File: config.mk
export PLATFORM = ihp-sg13g2
export DESIGN_NAME = vga_sync_gen
export DESIGN_NICKNAME = d
export VERILOG_FILES = /design/src/rtl/vga_sync_gen.sv
export SDC_FILE = /design/constraint.sdc
export NUM_CORES = 1
export LEC_CHECK = 0
export ABC_AREA = 1
export BUFFER_PORTS_ARGS = -buffer_cell sg13g2_buf_2
export CAP_MARGIN = 15
export CORE_ASPECT_RATIO = 1.25
export CORE_MARGIN = 30
export CORE_UTILIZATION = 42
export DETAILED_ROUTE_END_ITERATION = 10
export GPL_TIMING_DRIVEN = 0
export MAX_ROUTING_LAYER = Metal4
export PLACE_DENSITY = 0.66
export REMOVE_ABC_BUFFERS = 1
export SLEW_MARGIN = 10
export SYNTH_ARGS = -nofsm -noshare
export SYNTH_HDL_FRONTEND = slang
export SYNTH_SLANG_ARGS = --single-unit
export TNS_END_PERCENT = 50
File: constraint.sdc
create_clock -name clk -period 1.15 [get_ports clk]
set_clock_uncertainty 0.05 [all_clocks]
set_input_delay 0.23 -clock clk [delete_from_list [all_inputs] [get_ports clk]]
set_output_delay 0.23 -clock clk [all_outputs]
set_load 0.005 [all_outputs]
File: src/rtl/vga_sync_gen.sv
// rtl/vga_sync_gen.sv - VGA raster timing generator; optional frame counter under VGA_FRAME_CNT_EN
module vga_sync_gen #(
   parameter int unsigned H_VISIBLE = 640,
   parameter int unsigned H_FRONT   = 16,
   parameter int unsigned H_SYNC    = 96,
   parameter int unsigned H_BACK    = 48,
   parameter int unsigned V_VISIBLE = 480,
   parameter int unsigned V_FRONT   = 10,
   parameter int unsigned V_SYNC    = 2,
   parameter int unsigned V_BACK    = 33,
   parameter bit          HSYNC_POL = 1'b0,
   parameter bit          VSYNC_POL = 1'b0
) (
   input  logic        clk,
   input  logic        clr,
   output logic        hsync,
   output logic        vsync,
   output logic        video_on,
   output logic [9:0]  pix_x,
   output logic [9:0]  pix_y,
   output logic        line_start,
   output logic        frame_start
`ifdef VGA_FRAME_CNT_EN
   ,
   output logic [15:0] frame_cnt
`endif
);

   localparam int unsigned H_TOTAL = H_VISIBLE + H_FRONT + H_SYNC + H_BACK;
   localparam int unsigned V_TOTAL = V_VISIBLE + V_FRONT + V_SYNC + V_BACK;

   // Counter wrap points and decode bounds; decode is done in 11 bits so a
   // bound of exactly 1024 still compares correctly against a 10-bit counter.
   localparam logic [9:0]  H_LAST   = 10'(H_TOTAL - 1);
   localparam logic [9:0]  V_LAST   = 10'(V_TOTAL - 1);
   localparam logic [10:0] H_VIS    = 11'(H_VISIBLE);
   localparam logic [10:0] V_VIS    = 11'(V_VISIBLE);
   localparam logic [10:0] HS_START = 11'(H_VISIBLE + H_FRONT);
   localparam logic [10:0] HS_STOP  = 11'(H_VISIBLE + H_FRONT + H_SYNC);
   localparam logic [10:0] VS_START = 11'(V_VISIBLE + V_FRONT);
   localparam logic [10:0] VS_STOP  = 11'(V_VISIBLE + V_FRONT + V_SYNC);

   logic [9:0] hc_q, hc_d;
   logic [9:0] vc_q, vc_d;
   logic       run_q, run_d;

   logic       hsync_q, hsync_d;
   logic       vsync_q, vsync_d;
   logic       video_on_q, video_on_d;
   logic       line_start_q, line_start_d;
   logic       frame_start_q, frame_start_d;

   logic [10:0] hx, vy;

   // Next counter state: the first edge after reset only arms the run flag so
   // that (0,0) is presented for a full cycle; afterwards the raster advances.
   always_comb begin
      hc_d  = hc_q;
      vc_d  = vc_q;
      run_d = 1'b1;
      if (run_q) begin
         if (hc_q == H_LAST) begin
            hc_d = '0;
            vc_d = (vc_q == V_LAST) ? '0 : vc_q + 10'd1;
         end else begin
            hc_d = hc_q + 10'd1;
         end
      end
   end

   // Decode the next-state position so registered outputs line up with pix_x/pix_y.
   always_comb begin
      hx            = {1'b0, hc_d};
      vy            = {1'b0, vc_d};
      video_on_d    = (hx < H_VIS) && (vy < V_VIS);
      hsync_d       = ((hx >= HS_START) && (hx < HS_STOP)) ? HSYNC_POL : ~HSYNC_POL;
      vsync_d       = ((vy >= VS_START) && (vy < VS_STOP)) ? VSYNC_POL : ~VSYNC_POL;
      line_start_d  = (hc_d == 10'd0);
      frame_start_d = (hc_d == 10'd0) && (vc_d == 10'd0);
   end

   // Counter, run flag and output registers with asynchronous clear.
   always_ff @(posedge clk or posedge clr) begin
      if (clr) begin
         hc_q          <= '0;
         vc_q          <= '0;
         run_q         <= 1'b0;
         hsync_q       <= ~HSYNC_POL;
         vsync_q       <= ~VSYNC_POL;
         video_on_q    <= 1'b0;
         line_start_q  <= 1'b0;
         frame_start_q <= 1'b0;
      end else begin
         hc_q          <= hc_d;
         vc_q          <= vc_d;
         run_q         <= run_d;
         hsync_q       <= hsync_d;
         vsync_q       <= vsync_d;
         video_on_q    <= video_on_d;
         line_start_q  <= line_start_d;
         frame_start_q <= frame_start_d;
      end
   end

   assign hsync       = hsync_q;
   assign vsync       = vsync_q;
   assign video_on    = video_on_q;
   assign pix_x       = hc_q;
   assign pix_y       = vc_q;
   assign line_start  = line_start_q;
   assign frame_start = frame_start_q;

`ifdef VGA_FRAME_CNT_EN
   logic [15:0] frame_cnt_q;

   // Count frames on the same edge that raises frame_start; wraps naturally.
   always_ff @(posedge clk or posedge clr) begin
      if (clr) begin
         frame_cnt_q <= '0;
      end else if (frame_start_d) begin
         frame_cnt_q <= frame_cnt_q + 16'd1;
      end
   end

   assign frame_cnt = frame_cnt_q;
`endif

endmodule
==> flow_summary_export.csv, run 1 <==
group,metric,value,unit
global_routing,first_global_vias,1292,
worst_setup_path,critPathSlowestCell,"dfrbpq_2",
worst_setup_path,end_kind,"flip-flop",
timing,holdWs,0.252,ns
finish,multi_input_area,1120,sq um
worst_setup_path,crit_fanout,3,
logic_synthesis,postSynthAreaPerCell,14.7,sq um
timing,timing.slew.headroom,90.6,%
run_status,failed_checks,"setup timing",
hold_path,hp-class,"flip-flop to flip-flop",
run_status,status,"complete, but fails checks",
logic_synthesis,synth_comb_area_leader,"simple AND/OR/NAND/NOR gates",
placement,gp_congestion,0.606,
timing,clock.fmax,739,MHz
clock_network,insertion_delay,0.20,ns
logic_synthesis,synthSimpleGateAreaFrac,35.0,%
global_routing,grt_start_max_net_pins,9,
worst_setup_path,r2r_end,"video_on$_DFF_PP0_",
logic_synthesis,synth_xor_area_share,4.02,%
worst_setup_path,crit_required,1.19,ns
route,viasPerCell,5.58,
finish,fin_util,55.3,%
finish,drive_gt1_share,40.6,%
worst_setup_path,cp_top_family,"simple AND/OR/NAND/NOR gates",
finish,finalNetCount,236,
die,num_rows,22,
worst_setup_path,crit_type,"flip-flop to flip-flop",
worst_setup_path,crit_chain,"nand2_2 -> nor3_2 -> buf_2 -> nand3_1 -> buf_4 -> nor3_2 -> nand3_1 -> nand2_2 -> nand3_1 -> nor2b_1",
worst_setup_path,start_kind,"flip-flop",
timing,slew_violations,0,
logic_synthesis,synth-seq-cells,26,
worst_setup_path,max_stage_delay,0.20,ns
route,vias,1305,
global_routing,grt_pass1_wl,8060,um
global_routing,antenna_found_initial,0,
logic_synthesis,synthMuxAreaShare,0,%
timing,fin_crit,1.35,ns
worst_setup_path,cp.arrival,1.39,ns
route,drt-total-wl,5450,um
logic_synthesis,syn_area,2530,sq um
worst_setup_path,reg2reg_slack,-0.20,ns
power,power,2340,uW
route,drt_iter0_markers,109,
worst_setup_path,rr_startpoint,"pix_x[1]$_DFF_PP0_",
global_routing,grtUsageTotal,5.34,%
power,power_density,735,nW/um^2
placement,dp_hpwl,3790,um
logic_synthesis,synth_seq_area_share,50.4,%
timing,post-route-period-util,118,%
clock_network,cts_buffers,5,
logic_synthesis,yosys.cell_types.count,22,
logic_synthesis,postSynthCellCount,172,
finish,num_antenna_cells,0,
worst_setup_path,worst_path_most_repeated_cell,"nand3_1",
job,maxCapViolations,0,
global_routing,gr-usage-metal4,0.120,%
worst_setup_path,r2r_cells,10,
route,route.detailed.drc,0,
power,p_leak,0.176,uW
logic_synthesis,ys_warn_count,1,
die,floorplan.initialDensity,44.0,%
clock_network,htreeDepth,2,
worst_setup_path,worstSetupEndpoint,"video_on$_DFF_PP0_",
clock_network,hold_buffers,0,
clock_network,clk_path_buf_depth,2,
die,die_y,147,um
clock_network,cts_tree,"built",
global_routing,use_metal3,5.77,%
clock_network,root_buffer,"buf_4",
timing,setup-violations-final,11,
finish,final_cell_mix,"inv_1, buf_2, buf_1",
route,dr.pass1.iters,4,
placement,portBuffers,26,
power,ir_worst_vdd,8.35,mV
die,taps,0,
clock_network,path_clk_slew,0.05,ns
finish,fill_cells,327,
die,io_pins,27,
die,core_area,5750,sq um
worst_setup_path,path_buf_inv,2,
route,postRouteAntennaNets,0,
route,wire_per_inst,23.3,um
finish,final_common_cell,"inv_1",
global_routing,use_metal2,10.0,%
worst_setup_path,crit_start,"pix_x[1]$_DFF_PP0_",
timing,drv_fanout,0,
worst_setup_path,path_depth,10,
global_routing,grt_busiest_layer,"Metal2",
timing,hold_viol_final,0,
clock_network,cts.sink_count,26,
timing,finalSetupTns,-1.32,ns
die,fp.dieW,129,um
logic_synthesis,synth_compound_area_share,2.73,%
finish,seq_area,1300,sq um
timing,tightest_slew,0.236,ns
timing,setup_ws,-0.204,ns
global_routing,overflow,0,
finish,areaGrowthSynthToFinish,25.7,%
die,die_area,19000,sq um
timing,rsz0062_at_grt,"true",
[metal layers]
metal,part of all wire (%),vias to the layer above,routed length [um]
Metal1,-,673,-
Metal2,58,604,3170
Metal3,40,28,2170
Metal4,2.0,0,107
Metal5,0,-,0
[stage by stage]
stage	setup WS, ns	instances	cell area (sq um)
finish	-0.204	234	3180
global route	-0.282	234	3180
CTS	-0.178	225	3060
detailed placement	-0.370	203	2790
global placement	-0.288	197	2750
floorplan	-0.0649	171	2510
[cell families after synthesis]
kind of cell,count (synthesis)
flip-flops,26
other,1
buffers and inverters,33
AND/OR/NAND/NOR,98
AO/OA/AOI/OAI,7
XOR/XNOR,7
[how the worst min path moves through the flow]
stage | startpoint | endpoint | slack (ns) | cells after the start
after CTS | run_q$_DFF_PP0_ | pix_x[0]$_DFF_PP0_ | 0.25 | 1
final | run_q$_DFF_PP0_ | pix_x[0]$_DFF_PP0_ | 0.25 | 1
after detailed placement | run_q$_DFF_PP0_ | pix_x[0]$_DFF_PP0_ | 0.24 | 1
after global placement | run_q$_DFF_PP0_ | pix_x[0]$_DFF_PP0_ | 0.24 | 1
after floorplan | run_q$_DFF_PP0_ | pix_x[0]$_DFF_PP0_ | 0.22 | 1
after global routing | run_q$_DFF_PP0_ | pix_x[0]$_DFF_PP0_ | 0.27 | 1
[state kept, by name, indices dropped and copies added, names as in the netlist]
name         count
run_q            1
line_start       1
vsync            1
pix_x           10
frame_start      1
video_on         1
pix_y           10
hsync            1
[report_power, final]
part	switching [uW]	internal [uW]
registers	63.0	1420
logic	268	221
clock network	200	166
[cells in the mapped netlist, drive strengths merged]
library cell,instances,area (sq um)
nand2,38,312
inv,32,178
dfrbpq,26,1270
nor2,22,192
nand3,15,136
nand2b,7,63.5
nor2b,7,67.1
nor3,6,83.5
xnor2,6,87.1
a21oi,4,41.7
o21ai,3,27.2
nand4,2,21.8
and2,1,9.07
buf,1,14.5
tiehi,1,7.26
xor2,1,14.5
[layout make-up]
| type | instances | area share [%] |
|---|---|---|
| Multi-Input combinational cell | 112 | 35.3 |
| Inverter | 32 | 5.76 |
| Clock inverter | 2 | 0.342 |
| Tie cell | 1 | 0.228 |
| Timing Repair Buffer | 56 | 15.4 |
| Sequential cell | 26 | 40.8 |
| Clock buffer | 5 | 2.28 |
[timing repair]
action                                  CTS  global route
endpoints found under the setup margin   16            16
pin swaps                                15            19
setup buffers                            19            14
resized for setup                        20            17
(Power assumes the default switching activity.)
==> run 2: changes to the inputs <==
BUFFER_PORTS_ARGS = not set   (was -buffer_cell sg13g2_buf_2)
CORE_UTILIZATION = 50   (was 42)
DONT_BUFFER_PORTS = 1   (was not set)
PLACE_DENSITY = 0.7   (was 0.66)
SKIP_CTS_REPAIR_TIMING = 1   (was not set)
==> run 2 against run 1 <==
Net effect: the flow still finishes with violations (setup timing); design area is 13% lower; critical path type unchanged; setup slack got worse by 0.028 ns; maximum frequency down 2.0%.
==> flow_summary_export.csv, run 2 (same netlist as run 1, synthesis figures left out) <==
group,metric,value,unit
run_status,status,"complete, but fails checks",
run_status,failed_checks,"setup timing",
worst_setup_path,start_kind,"flip-flop",
worst_setup_path,crit_type,"flip-flop to flip-flop",
die,floorplan.initialDensity,52.8,%
die,io_pins,27,
timing,drv_fanout,0,
worst_setup_path,crit_fanout,8,
timing,rsz0062_at_grt,"true",
power,p_leak,0.136,uW
clock_network,cts_tree,"built",
clock_network,path_clk_slew,0.05,ns
clock_network,cts.sink_count,26,
finish,final_common_cell,"inv_1",
global_routing,first_global_vias,1054,
finish,num_antenna_cells,0,
worst_setup_path,r2r_cells,12,
route,route.detailed.drc,0,
hold_path,min_to,"pix_x[0]$_DFF_PP0_",
timing,slew_violations,0,
timing,setup-violations-final,10,
hold_path,hp-class,"flip-flop to flip-flop",
worst_setup_path,reg2reg_slack,-0.23,ns
timing,setup_ws,-0.232,ns
die,die_area,17200,sq um
clock_network,root_buffer,"buf_4",
clock_network,insertion_delay,0.20,ns
timing,timing.slew.headroom,90.1,%
worst_setup_path,worst_path_most_repeated_cell,"nor2_2",
route,wl_metal3,1900,um
worst_setup_path,critPathSlowestCell,"dfrbpq_2",
timing,holdWs,0.263,ns
hold_path,hp-start,"run_q$_DFF_PP0_",
route,wl_metal2,2660,um
route,wire_per_inst,24.2,um
power,ir_worst_vdd,5.81,mV
clock_network,cts_buffers,5,
power,power_density,792,nW/um^2
timing,clock.fmax,723,MHz
clock_network,htreeDepth,2,
route,drt_iter0_markers,66,
timing,hold_viol_final,0,
global_routing,grtUsageTotal,5.02,%
hold_path,hold_depth,1,
timing,fin_crit,1.38,ns
finish,final_cell_mix,"inv_1, nand2_1, dfrbpq_1",
placement,dp_hpwl,3630,um
worst_setup_path,crit_required,1.18,ns
die,taps,0,
job,maxCapViolations,0,
finish,finalNetCount,195,
global_routing,antenna_found_initial,0,
timing,post-route-period-util,120,%
worst_setup_path,path_buf_inv,2,
die,fp.dieW,124,um
timing,tightest_slew,0.247,ns
route,dr.pass1.iters,4,
placement,portBuffers,0,
worst_setup_path,crit_chain,"inv_2 -> nor2_2 -> nand2_1 -> nor2b_1 -> nand2_2 -> buf_4 -> nor3_2 -> xnor2_1 -> nand2_1 -> nor2_2 -> nand2_2 -> nor2_2",
route,drt-total-wl,4680,um
worst_setup_path,cp.arrival,1.41,ns
global_routing,grt_pass1_wl,6870,um
worst_setup_path,rr_startpoint,"pix_x[9]$_DFF_PP0_",
finish,drive_gt1_share,25.9,%
global_routing,overflow,0,
route,wl_metal4,121,um
die,core_area,4790,sq um
die,num_rows,20,
clock_network,clk_path_buf_depth,2,
power,power,2190,uW
worst_setup_path,max_stage_delay,0.22,ns
placement,gp_congestion,0.611,
finish,areaGrowthSynthToFinish,9.25,%
worst_setup_path,r2r_end,"frame_start$_DFF_PP0_",
worst_setup_path,cp_top_family,"simple AND/OR/NAND/NOR gates",
route,viasPerCell,5.79,
route,postRouteAntennaNets,0,
die,die_y,140,um
route,vias,1118,
global_routing,grt_start_max_net_pins,9,
worst_setup_path,end_kind,"flip-flop",
==> run 2: cell types whose count changed in the layout (fill, tap and decap cells not counted), moves of 2 or more <==
cell,delta
nand2_2,-5
buf_2,-28
inv_2,-2
nand2_1,+5
inv_1,+2
dfrbpq_2,-5
dfrbpq_1,+5
buf_1,-11
==> run 2: how the worst max path moves through the flow <==
| stage | startpoint | end | depth (start not counted) |
|---|---|---|---|
| 3_5_place_dp | pix_x[0]$_DFF_PP0_ | vsync$_DFF_PP1_ | 10 |
| 2_1_floorplan | pix_x[0]$_DFF_PP0_ | vsync$_DFF_PP1_ | 9 |
| 3_3_place_gp | pix_x[0]$_DFF_PP0_ | vsync$_DFF_PP1_ | 9 |
| 6_report | pix_x[9]$_DFF_PP0_ | frame_start$_DFF_PP0_ | 12 |
| 4_1_cts | pix_x[0]$_DFF_PP0_ | vsync$_DFF_PP1_ | 10 |
| 5_1_grt | pix_x[1]$_DFF_PP0_ | hsync$_DFF_PP1_ | 9 |
==> run 2: cell type report <==
class / count / area [sq um]
Fill cell: 276 / 2030
Sequential cell: 26 / 1290
Multi-Input combinational cell: 112 / 1090
Inverter: 32 / 180
Timing Repair Buffer: 15 / 116
Clock buffer: 5 / 72.6
Clock inverter: 2 / 10.9
Tie cell: 1 / 7.26
==> run 2: worst reg2reg max path, stage delays in order (launching register included) <==
cell,delay (ns)
dfrbpq_2,0.22
inv_2,0.04
nor2_2,0.06
nand2_1,0.06
nor2b_1,0.08
nand2_2,0.07
buf_4,0.11
nor3_2,0.12
xnor2_1,0.16
nand2_1,0.11
nor2_2,0.09
nand2_2,0.06
nor2_2,0.05
==> run 2: routing by layer <==
layer / share of wire, % / track usage, %
Metal5: 0 / -
Metal4: 2.6 / 0.0797
Metal3: 41 / 5.48
Metal2: 57 / 9.35
==> run 2: stage by stage <==
stage	area (sq um)	std cells	TNS (ns)	worst slack, ns	util (%)
floorplan	2510	171	-0.160	-0.0649	-
global placement	2510	171	-1.30	-0.301	52.5
detailed placement	2560	177	-2.22	-0.395	53.4
CTS	2640	184	-2.70	-0.433	55.2
global route	2760	193	-3.09	-0.354	57.7
finish	2760	193	-1.45	-0.232	57.7
==> run 2: report_power, final <==
group	switching, uW	internal, uW	total [uW]
Combinational	192	124	316
Clock	188	166	354
Sequential	106	1410	1520
==> run 3: changes to the inputs <==
--- a/config.mk
+++ b/config.mk
@@ -8,5 +8,5 @@
 export ABC_AREA = 1
 export CAP_MARGIN = 15
-export CORE_ASPECT_RATIO = 1.25
+export CORE_ASPECT_RATIO = 1.1
 export CORE_MARGIN = 30
 export CORE_UTILIZATION = 50
==> constraint.sdc (replaced) <==
create_clock -name clk -period 1.15 [get_ports clk]
set_clock_uncertainty 0.05 [all_clocks]
set_input_delay 0 -clock clk [delete_from_list [all_inputs] [get_ports clk]]
set_output_delay 0 -clock clk [all_outputs]
set_load 0.005 [all_outputs]
==> run 3 against run 2 <==
Net effect: the flow still finishes with violations (setup timing); sequential power about the same; via count decreased by 0.89%; critical path depth is 1 lower; combinational power fell by 2%; final cell count rose by 2.6%; wire length rose by 1.3%; count of clock-buffer cells in the layout unchanged; maximum frequency increased by 0.84%; register-to-register slack is essentially flat; setup slack improved by 0.011 ns; clock power grew 3%.
==> flow_summary_export.csv, run 3 (same netlist as run 1, synthesis figures left out) <==
group,metric,value,unit
run_status,status,"complete, but fails checks",
run_status,failed_checks,"setup timing",
timing,timing.slew.headroom,90.9,%
clock_network,clk_path_buf_depth,2,
die,core_area,4830,sq um
worst_setup_path,rr_startpoint,"pix_x[0]$_DFF_PP0_",
worst_setup_path,path_buf_inv,2,
power,ir_worst_vdd,4.91,mV
worst_setup_path,crit_chain,"nand2_2 -> buf_2 -> nor2_2 -> nand2_2 -> nor2_2 -> nand3_1 -> nand2b_1 -> nand3_1 -> inv_1 -> nand3_1 -> nor2_1",
power,power_density,774,nW/um^2
clock_network,cts_buffers,5,
worst_setup_path,cp_top_family,"simple AND/OR/NAND/NOR gates",
worst_setup_path,crit_fanout,7,
power,power,2200,uW
worst_setup_path,r2r_cells,11,
die,die_area,17200,sq um
clock_network,insertion_delay,0.20,ns
finish,final_common_cell,"inv_1",
die,taps,0,
worst_setup_path,critPathSlowestCell,"dfrbpq_2",
worst_setup_path,reg2reg_slack,-0.22,ns
timing,post-route-period-util,119,%
route,dr.pass1.iters,4,
worst_setup_path,cp.arrival,1.40,ns
global_routing,antenna_found_initial,0,
clock_network,root_buffer,"buf_4",
worst_setup_path,start_kind,"flip-flop",
timing,finalSetupTns,-1.44,ns
hold_path,hp-class,"primary input to asynchronous set/reset pin",
global_routing,grt_pass1_wl,6800,um
worst_setup_path,crit_type,"flip-flop to flip-flop",
finish,drive_gt1_share,29.8,%
global_routing,overflow,0,
placement,dp_hpwl,3560,um
die,io_pins,27,
worst_setup_path,end_kind,"flip-flop",
placement,gp_congestion,0.590,
finish,areaGrowthSynthToFinish,12.2,%
finish,final_cell_mix,"inv_1, nand2_1, nand2_2",
finish,num_antenna_cells,0,
route,postRouteAntennaNets,0,
route,drt-total-wl,4740,um
finish,finalNonFillerCells,198,
timing,hold_viol_final,0,
finish,finalNetCount,200,
timing,slew_violations,0,
worst_setup_path,crit_start,"pix_x[0]$_DFF_PP0_",
timing,fin_crit,1.37,ns
route,vias,1108,
timing,drv_fanout,0,
timing,setup-violations-final,12,
worst_setup_path,crit_required,1.18,ns
timing,rsz0062_at_grt,"true",
timing,tightest_slew,0.228,ns
route,wire_per_inst,23.9,um
clock_network,cts.sink_count,26,
clock_network,path_clk_slew,0.05,ns
die,num_rows,19,
global_routing,grtUsageTotal,5.08,%
clock_network,htreeDepth,2,
clock_network,cts_tree,"built",
worst_setup_path,r2r_end,"vsync$_DFF_PP1_",
worst_setup_path,max_stage_delay,0.21,ns
power,p_leak,0.137,uW
die,floorplan.initialDensity,52.4,%
timing,setup_ws,-0.221,ns
job,maxCapViolations,0,
worst_setup_path,worst_path_most_repeated_cell,"nand3_1",
timing,clock.fmax,729,MHz
route,route.detailed.drc,0,
global_routing,grt_start_max_net_pins,9,
route,drt_iter0_markers,78,
global_routing,first_global_vias,1052,
die,die_y,135,um
route,viasPerCell,5.60,
placement,dp_cells,177,
die,fp.dieW,128,um
placement,portBuffers,0,
run 3: changes by cell type in the layout (fill, tap and decap cells not counted), sizes merged:
cell | previous run | this run
buf | 20 | 25
run 3: routing by layer:
layer | vias to the layer above | routed length, um | GRT usage, %
Metal2 | 491 | 2760 | 9.47
Metal1 | 595 | - | -
Metal5 | - | 0 | -
Metal4 | 0 | 81 | 0.0270
Metal3 | 22 | 1900 | 5.59
run 3: tightest hold or removal path, cell delays in order:
cell and delay [ns]:
inv_1 0.03, buf_1 0.09, buf_1 0.16
run 3: report_power, final:
| group | switching, uW | internal (uW) |
|---|---|---|
| Clock | 199 | 166 |
| Sequential | 107 | 1420 |
| Combinational | 183 | 126 |
run 3: per-stage QoR:
stage / hold slack [ns] / instance area (sq um) / utilization (%) / setup slack, ns
6_report: 0.164 / 2840 / 58.8 / -0.221
5_1_grt: 0.193 / 2840 / 58.8 / -0.334
4_1_cts: 0.164 / 2640 / 54.7 / -0.434
3_5_place_dp: 0.120 / 2560 / 53.0 / -0.399
3_3_place_gp: 0.122 / 2510 / 52.1 / -0.301
2_1_floorplan: 0.105 / 2510 / - / -0.0649
run 3: worst max path at each step:
stage | endpoint | slack (ns) | depth (start not counted)
2_1_floorplan | vsync$_DFF_PP1_ | -0.06 | 9
3_3_place_gp | vsync$_DFF_PP1_ | -0.30 | 9
3_5_place_dp | vsync$_DFF_PP1_ | -0.40 | 10
4_1_cts | vsync$_DFF_PP1_ | -0.43 | 10
5_1_grt | vsync$_DFF_PP1_ | -0.33 | 11
6_report | vsync$_DFF_PP1_ | -0.22 | 11
run 3: area by class of cell:
cell class / count / area (sq um)
timing repair buffer: 20 / 174
fill: 262 / 1990
multi-input combinational: 112 / 1100
inverter: 32 / 178
tie: 1 / 7.26
clock inverter: 2 / 10.9
clock buffer: 5 / 72.6
sequential: 26 / 1290
